[src/rtl/fetch_sequencer.sv]
// fetch_sequencer
//   Instruction fetch front end. Keeps the fetch PC (pc_q), issues one request at
//   a time to instruction memory, and holds each returned instruction in an
//   Instr/PC register pair until decode takes it. A redirect from execute
//   (PCSrc/PCTarget) replaces pc_q. Any response that belongs to a fetch issued
//   before the redirect is thrown away, so it never reaches decode.
//
// Handshakes (all sampled on the rising edge of clk):
//   imem_req/imem_gnt     : a request issues on an edge where imem_req & imem_gnt.
//                           imem_req is high only in FETCH and depends on state alone.
//   imem_rvalid           : exactly one pulse per issued request, at least one cycle
//                           after issue. Only one request is ever outstanding.
//   instr_valid/instr_ready: a transfer happens on an edge where both are high.
//                           Instr/PC do not change while instr_valid is high and no
//                           transfer or redirect has happened.
//
// Ports:
//   clk, rst            clock, asynchronous active-high reset
//   PCSrc, PCTarget     redirect pulse and target (PCTarget[1:0] ignored)
//   imem_req, imem_addr fetch request and byte address (pc_q truncated)
//   imem_gnt            memory accepts the request this cycle
//   imem_rvalid/rdata   returned instruction
//   instr_valid/ready   decode handshake
//   Instr, PC           held instruction and its address
//   state_dbg           current FSM state (FETCH=0, WAIT=1, VALID=2, DRAIN=3)

`timescale 1ns/1ps

module fetch_sequencer #(
  parameter int DATA_WIDTH = 32,
  parameter int ADDR_WIDTH = 12,
  parameter logic [DATA_WIDTH-1:0] RESET_PC = '0
) (
  input  logic                  clk,
  input  logic                  rst,
  input  logic                  PCSrc,
  input  logic [DATA_WIDTH-1:0] PCTarget,
  output logic                  imem_req,
  output logic [ADDR_WIDTH-1:0] imem_addr,
  input  logic                  imem_gnt,
  input  logic                  imem_rvalid,
  input  logic [DATA_WIDTH-1:0] imem_rdata,
  output logic                  instr_valid,
  input  logic                  instr_ready,
  output logic [DATA_WIDTH-1:0] Instr,
  output logic [DATA_WIDTH-1:0] PC,
  output logic [1:0]            state_dbg
);

  typedef enum logic [1:0] {
    FETCH = 2'd0,  // request on the bus, waiting for grant
    WAIT  = 2'd1,  // request issued, waiting for the wanted response
    VALID = 2'd2,  // instruction held for decode
    DRAIN = 2'd3   // request issued but redirected: swallow its response
  } state_t;

  localparam logic [DATA_WIDTH-1:0] ALIGN_MASK = ~DATA_WIDTH'(3);
  localparam logic [DATA_WIDTH-1:0] PC_STEP    = DATA_WIDTH'(4);

  state_t                  state_q, state_d;
  logic [DATA_WIDTH-1:0]   pc_q, pc_d;
  logic [DATA_WIDTH-1:0]   target_aligned;
  logic                    capture;

  assign target_aligned = PCTarget & ALIGN_MASK;

  // Outputs are pure decodes of registered state: no path from PCSrc.
  assign imem_req    = (state_q == FETCH);
  assign instr_valid = (state_q == VALID);
  assign imem_addr   = pc_q[ADDR_WIDTH-1:0];
  assign state_dbg   = state_q;

  always_comb begin
    state_d = state_q;
    pc_d    = pc_q;
    capture = 1'b0;
    case (state_q)
      FETCH: begin
        if (PCSrc) pc_d = target_aligned;
        // A grant in the redirect cycle fetched the old address: drain it.
        if (imem_gnt) state_d = PCSrc ? DRAIN : WAIT;
      end
      WAIT: begin
        if (imem_rvalid) begin
          if (PCSrc) begin
            pc_d    = target_aligned;
            state_d = FETCH;
          end else begin
            capture = 1'b1;
            state_d = VALID;
          end
        end else if (PCSrc) begin
          pc_d    = target_aligned;
          state_d = DRAIN;
        end
      end
      VALID: begin
        // Redirect wins over the sequential step even if decode took the
        // instruction in the same cycle.
        if (PCSrc) begin
          pc_d    = target_aligned;
          state_d = FETCH;
        end else if (instr_ready) begin
          pc_d    = pc_q + PC_STEP;
          state_d = FETCH;
        end
      end
      DRAIN: begin
        if (PCSrc) pc_d = target_aligned;
        if (imem_rvalid) state_d = FETCH;
      end
      default: state_d = FETCH;
    endcase
  end

  always_ff @(posedge clk or posedge rst) begin
    if (rst) begin
      state_q <= FETCH;
      pc_q    <= RESET_PC & ALIGN_MASK;
      Instr   <= '0;
      PC      <= RESET_PC;
    end else begin
      state_q <= state_d;
      pc_q    <= pc_d;
      if (capture) begin
        Instr <= imem_rdata;
        PC    <= pc_q;
      end
    end
  end

endmodule

[config.mk]
export PLATFORM = asap7
export DESIGN_NAME = fetch_sequencer
export DESIGN_NICKNAME = d
export VERILOG_FILES = /design/src/rtl/fetch_sequencer.sv
export SDC_FILE = /design/constraint.sdc
export NUM_CORES = 1
export LEC_CHECK = 0
export BUFFER_PORTS_ARGS = -buffer_cell BUFx4_ASAP7_75t_R
export CAP_MARGIN = 25
export CORE_MARGIN = 1
export CORE_UTILIZATION = 50
export CORNER = TC
export CTS_CLUSTER_SIZE = 16
export DETAILED_ROUTE_END_ITERATION = 8
export GPL_TIMING_DRIVEN = 0
export PLACE_DENSITY_LB_ADDON = 0.2
export SYNTH_ARGS = -nofsm -noshare
export SYNTH_HDL_FRONTEND = slang
export SYNTH_SLANG_ARGS = --single-unit
[constraint.sdc]
# times in ps, capacitances in fF
create_clock -name clk -period 955 [get_ports clk]
set_input_delay 143.25 -clock clk [delete_from_list [all_inputs] [get_ports clk]]
set_output_delay 143.25 -clock clk [all_outputs]
set_load 10 [all_outputs]
==> results.yml, run 1 <==
pwr:
  finalPower_mw: 0.659
  ir_drop_uv: 2920
  leakage_nw: 71.3
  powerDensity_nw_per_um2: 6920
global_route:
  overflow: 0
  grt_max_degree: 48
  grt_usage_pct: 10.5
  grt_pass1_wl_um: 2580
  grt_pass1_vias: 5209
sta:
  tightest_slew_ps: 84.4
  fmax_mhz: 2600
  setup_viol: 0
  final.period_utilization_pct: 40.2
  timing.final.ws_setup_ps: 571
  rsz0062_at_grt: "false"
  fin_skew_ps: 5.01
  hold_violations: 0
  whs_ps: 69.4
  finalMaxSlewViolations: 0
  period_minus_slack_ps: 384
  tns_ps: 0
  relSlewSlack_pct: 73.6
placement:
  pre_cts_ws_ps: 561
  port_buffers: 142
  dpl.hpwl_um: 1270
  placed_cell_area_um2: 93.4
  dp.cells: 829
  gp_congestion: 0.558
yosys:
  synth_cell_type_count: 33
  synth_compound_area_share_pct: 17.9
  synth_comb_area_leader: "simple AND/OR/NAND/NOR gates"
  synth_area_um2: 71.4
  netlist_instances: 503
  synthSimpleGateAreaFrac_pct: 19.2
  synth_area_per_cell_um2: 0.142
  yosysSeqAreaShare_pct: 49.9
  synth-xor-area-share_pct: 3.14
  yosys_warnings: 1
  synth-seq-cells: 94
  synth_fa_ha_area_share_pct: 0
setup_path:
  r2r_setup_slack_ps: 596
  cp.required_ps: 812
  crit_type: "reg2out"
  max_stage_delay_ps: 57
  arrival_ps: 241
  path_max_fanout: 8
  cpMaxStageDelayCell: "DFFASRHQNx1"
  r2r-end: "pc_q[26]"
  crit_chain: "BUFx2 > INVx1 > AND2x2 > BUFx4"
  endpoint_kind: "output pin"
  worst_setup_path_start_kind: "flop"
  r2r-start: "pc_q[3]"
  ff2ff_path_depth: 6
clock_network:
  h-tree-depth: 3
  cts_hold_buf: 0
  clock_latency_ps: 66
  clkSinkCount: 94
  cts_resized: 0
  postCtsSetupRepairBufs: 0
  numCtsBuffers: 9
  cts.clk_slew.worst_paths_ps: 27
  cts_tree: "built"
  cts_buffer_depth: 2
  cts_root_buf: "BUFx4"
floorplanning:
  fp-row-count: 43
  die_h_um: 13.9
  initial_utilization_pct: 51.8
  dieArea_um2: 195
  core_um2: 138
  ios: 150
  chipWidth_um: 13.9
routing:
  drc: 0
  drt_iter0_markers: 101
  via_count: 5418
  viasPerCell: 6.41
  postRouteAntennaNets: 0
  firstDrtPassIters: 3
  wl_um: 1620
  routedWlPerCell_um: 1.92
finish:
  utilization_pct: 69.1
  fin_cells: 845
  n_antenna_cell: 0
  area_growth_pct: 33.4
  drive_above_1_share_pct: 47.0
  nets: 824
  fin_area_um2: 95.3
min_path:
  min_to: "pc_q[25]"
  hold_path_class: "reg2reg"
  hold_start: "pc_q[25]"
  hold_depth: 1
run:
  maxCapViolations: 0
run_status:
  run_status: "finished clean"
state kept, by name (all words and copies together), names as in the netlist:
signal and count:
Instr 32, state_dbg 2, PC 30, pc_q 30
placed cells by master (no fill, tap or decap), types with 2 or more instances in the layout:
master       instances
AND2x2              19
AND3x1               5
AO21x1              21
AO31x2               2
AOI21x1              3
AOI22x1              3
BUFx2               43
BUFx3                2
BUFx4              151
BUFx8                3
DFFASRHQNx1         94
INVx1               80
INVx3                3
NAND2x1             34
NOR2x1               4
OA211x2              6
OA21x2              67
OAI21x1              8
OAI22x1              2
OR2x2               41
OR3x1               16
OR4x1               15
OR5x1               13
TIEHIx1             94
TIELOx1              4
XNOR2x2              4
XOR2x2              10
synth_stat cells:
master	number	area, um^2
AND3x1	5	0.437
OA21x2	67	6.84
OA211x2	6	0.700
OR2x2	41	3.59
BUFx4f	1	0.117
AND4x1	1	0.102
AO22x1	1	0.131
AOI221x1	1	0.204
OA31x2	1	0.219
OAI21x1	8	0.933
XOR2x2	10	1.60
AO21x1	21	1.84
BUFx3	2	0.175
TIELOx1	1	0.0437
OA22x2	1	0.146
NAND3x1	1	0.160
XNOR2x2	4	0.642
OR3x1	16	1.40
AO32x1	1	0.117
OR4x1	15	1.53
AND2x2	19	1.66
OR5x1	13	1.52
AO31x2	2	0.467
OAI22x1	2	0.292
INVx1	81	3.54
BUFx2	42	3.06
NAND2x1	34	2.97
AOI21x1	3	0.350
AO221x1	1	0.146
NOR2x1	4	0.350
TIEHIx1	1	0.0437
AOI22x1	3	0.437
DFFASRHQNx1	94	35.6
per-layer routing:
| metal | GRT usage (%) | part of all wire [%] | vias to the layer above | routed length (um) |
|---|---|---|---|---|
| M5 | 4.00 | 4.6 | 0 | 75 |
| M7 | 0 | 0 | - | 0 |
| M6 | 0 | 0 | 0 | 0 |
| M1 | - | - | 2021 | - |
| M3 | 21.1 | 49 | 365 | 797 |
| M4 | 3.27 | 11 | 84 | 173 |
| M2 | 23.1 | 35 | 2948 | 574 |
worst max path at each step:
stage | end | startpoint | depth (start not counted) | slack, ps
finish | instr_valid | state_dbg[1] | 4 | 571
global route | instr_valid | state_dbg[1] | 4 | 559
CTS | instr_valid | state_dbg[1] | 4 | 569
detailed placement | PC[10] | PCSrc | 6 | 561
global placement | PC[25] | rst | 2 | 472
floorplan | Instr[0] | rst | 1 | 563
critical path: cells and delay by family, from the launching register on:
family        cells  cell delay (ps)
buf+inv           3               89
flops             1               57
simple gates      1               27
layout make-up:
type	instances	area [um^2]
flip-flops and latches	94	35.6
multi-input cells	281	28.8
inverters	81	3.57
well taps	86	2.51
clock buffers	14	1.72
clock inverters	2	0.146
fillers	751	42.7
repair buffers	144	15.3
tie cells	98	4.29
plain buffers	45	3.35
kinds of logic (layout without fill, tap and decap cells):
| family | after synthesis | after routing |
|---|---|---|
| buffers and inverters | 126 | 286 |
| other | 2 | 98 |
| xor gates and xnor gates | 14 | 14 |
| AOI/OAI and AO/OA | 118 | 118 |
| DFF | 94 | 94 |
| and+or+nand+nor | 149 | 149 |
power by group:
part / switching, mW / internal, mW
combinational: 0.250 / 0.142
sequential: 0.0175 / 0.178
clock: 0.0378 / 0.0337
total: 0.305 / 0.353
Power figures use the tool's default switching activity.
==> inputs of run 2 (changes only) <==
--- a/config.mk
+++ b/config.mk
@@ -8,7 +8,7 @@
 export BUFFER_PORTS_ARGS = -buffer_cell BUFx4_ASAP7_75t_R
 export CAP_MARGIN = 25
 export CORE_MARGIN = 1
-export CORE_UTILIZATION = 50
+export CORE_UTILIZATION = 49
 export CORNER = TC
 export CTS_CLUSTER_SIZE = 16
 export DETAILED_ROUTE_END_ITERATION = 8
==> constraint.sdc (replaced) <==
# times in ps, capacitances in fF
create_clock -name clk -period 330 [get_ports clk]
set_input_delay 49.5 -clock clk [delete_from_list [all_inputs] [get_ports clk]]
set_output_delay 49.5 -clock clk [all_outputs]
set_load 10 [all_outputs]
==> results.yml, run 2 (synthesis results as in run 1) <==
run_status:
  run_status: "complete, but fails checks"
  violations: "setup timing"
setup_path:
  crit_type: "reg2reg"
  worst_setup_path_start_kind: "flop"
  path_max_fanout: 8
  endpoint_kind: "flop"
  arrival_ps: 381
  cp.required_ps: 378
global_route:
  grt_usage_pct: 9.95
  grt_pass1_vias: 5012
  grt_pass1_wl_um: 2480
  grt_max_degree: 47
  overflow: 0
routing:
  drc: 0
  routedWlPerCell_um: 1.83
  postRouteAntennaNets: 0
  drt_iter0_markers: 197
  firstDrtPassIters: 4
  routed.top_layer: "M5"
  wl_um: 1570
  wl_m4_um: 184
  viasPerCell: 6.37
  wl_m2_um: 599
  via_count: 5469
  m3_length_um: 717
clock_network:
  cts.clk_slew.worst_paths_ps: 26
  numCtsBuffers: 9
  cts_buffer_depth: 2
  clock_latency_ps: 65
  h-tree-depth: 3
  clkSinkCount: 94
  cts_tree: "built"
  cts_root_buf: "BUFx4"
finish:
  final-seq-area_um2: 35.6
  top_register: "Instr"
  area_growth_pct: 34.9
  multi_input_area_um2: 28.8
  nets: 835
  n_antenna_cell: 0
  utilization_pct: 67.3
  fin_cells: 858
  drive_above_1_share_pct: 48.1
  mostFrequentLayoutCells: "BUFx4 (151), DFFASRHQNx1 (94), TIEHIx1 (94), INVx1 (79), OA21x2 (67)"
  layout_commonest_cell: "BUFx4"
  largest_reg_flops: 32
  fillers: 753
  reg_top3: "Instr x32, PC x30, pc_q x30"
placement:
  dp.cells: 831
  gp_congestion: 0.574
  port_buffers: 142
  dpl.hpwl_um: 1220
sta:
  tightest_slew_ps: 85.0
  relSlewSlack_pct: 73.4
  rsz0062_at_grt: "true"
  timing.final.ws_setup_ps: -2.11
  fmax_mhz: 3010
  finalMaxSlewViolations: 0
  hold_violations: 0
  fin_skew_ps: 4.11
  period_minus_slack_ps: 332
  final.period_utilization_pct: 101
  setup_viol: 1
pwr:
  leakage_nw: 73.2
  ir_drop_uv: 4400
  powerDensity_nw_per_um2: 19800
min_path:
  hold_path_class: "in2reg"
floorplanning:
  chipWidth_um: 14.1
  initial_utilization_pct: 49.9
  die_h_um: 14.1
  core_um2: 143
  ios: 150
  fp-row-count: 44
  dieArea_um2: 198
run:
  maxCapViolations: 0
-- run 2: cell types whose count changed in the layout (fill, tap and decap cells not counted), sizes merged --
cell,delta
BUF,+11
-- run 2: area by class of cell --
class / count / area share (%)
Sequential cell: 94 / 37.0
Tie cell: 98 / 4.45
Buffer: 44 / 3.45
Timing Repair Buffer: 156 / 17.0
Clock buffer: 14 / 1.68
Clock inverter: 2 / 0.167
Multi-Input combinational cell: 281 / 29.9
Tap cell: 88 / 2.66
Inverter: 81 / 3.72
-- run 2: worst paths after layout --
check	cells past startpoint	to	slack, ps	start
worst min-delay path	3	pc_q[12]	7	PCTarget[12]
worst max register to register	6	pc_q[27]	-2	pc_q[6]
worst min register to register	1	pc_q[25]	70	pc_q[25]
max in group asynchronous	4	PC[26]	221	rst
worst max-delay path	6	pc_q[27]	-2	pc_q[6]
min in group asynchronous	3	PC[15]	19	rst
-- run 2: where the power goes --
group / switching, mW / total, mW / internal, mW / leakage [nW]
Clock: 0.109 / 0.200 / 0.0906 / 2.17
Sequential: 0.0483 / 0.564 / 0.515 / 17.3
Combinational: 0.725 / 1.14 / 0.414 / 53.7
-- run 2: worst max-delay path, cell delays in order, from the launching register on --
cell         delay (ps)
DFFASRHQNx1          68
OR5x1                63
OR5x1                51
BUFx3                27
OR5x1                51
XOR2x2               35
AO21x1               18
-- run 2: repair_timing --
item,CTS,global route
pin swaps,5,11
resized for setup,3,3
endpoints found under the hold margin,0,2
setup endpoints to repair,13,12
hold buffers,0,1
cloned,0,0
setup buffers,9,2
-- run 2: per-stage QoR --
stage               TNS [ps]  setup slack (ps)  hold WS, ps  power (mW)  instance area (um^2)
finish                 -2.11             -2.11         7.04        1.90                  96.3
detailed placement      -108             -18.3         69.2        1.71                  93.5
global route           -24.6             -8.60         2.90        1.96                  96.3
global placement       -5032             -56.8         67.9        1.70                  92.7
floorplan                  0              3.76         53.8        1.41                  75.6
CTS                    -6.10             -4.28         1.10        1.91                  96.1
-- run 2: per-layer routing --
metal | vias up | global-route usage [%]
M7 | - | 0
M6 | 0 | 0
M5 | 0 | 3.76
M4 | 89 | 3.20
M3 | 433 | 18.6
M2 | 2904 | 23.6
M1 | 2043 | -
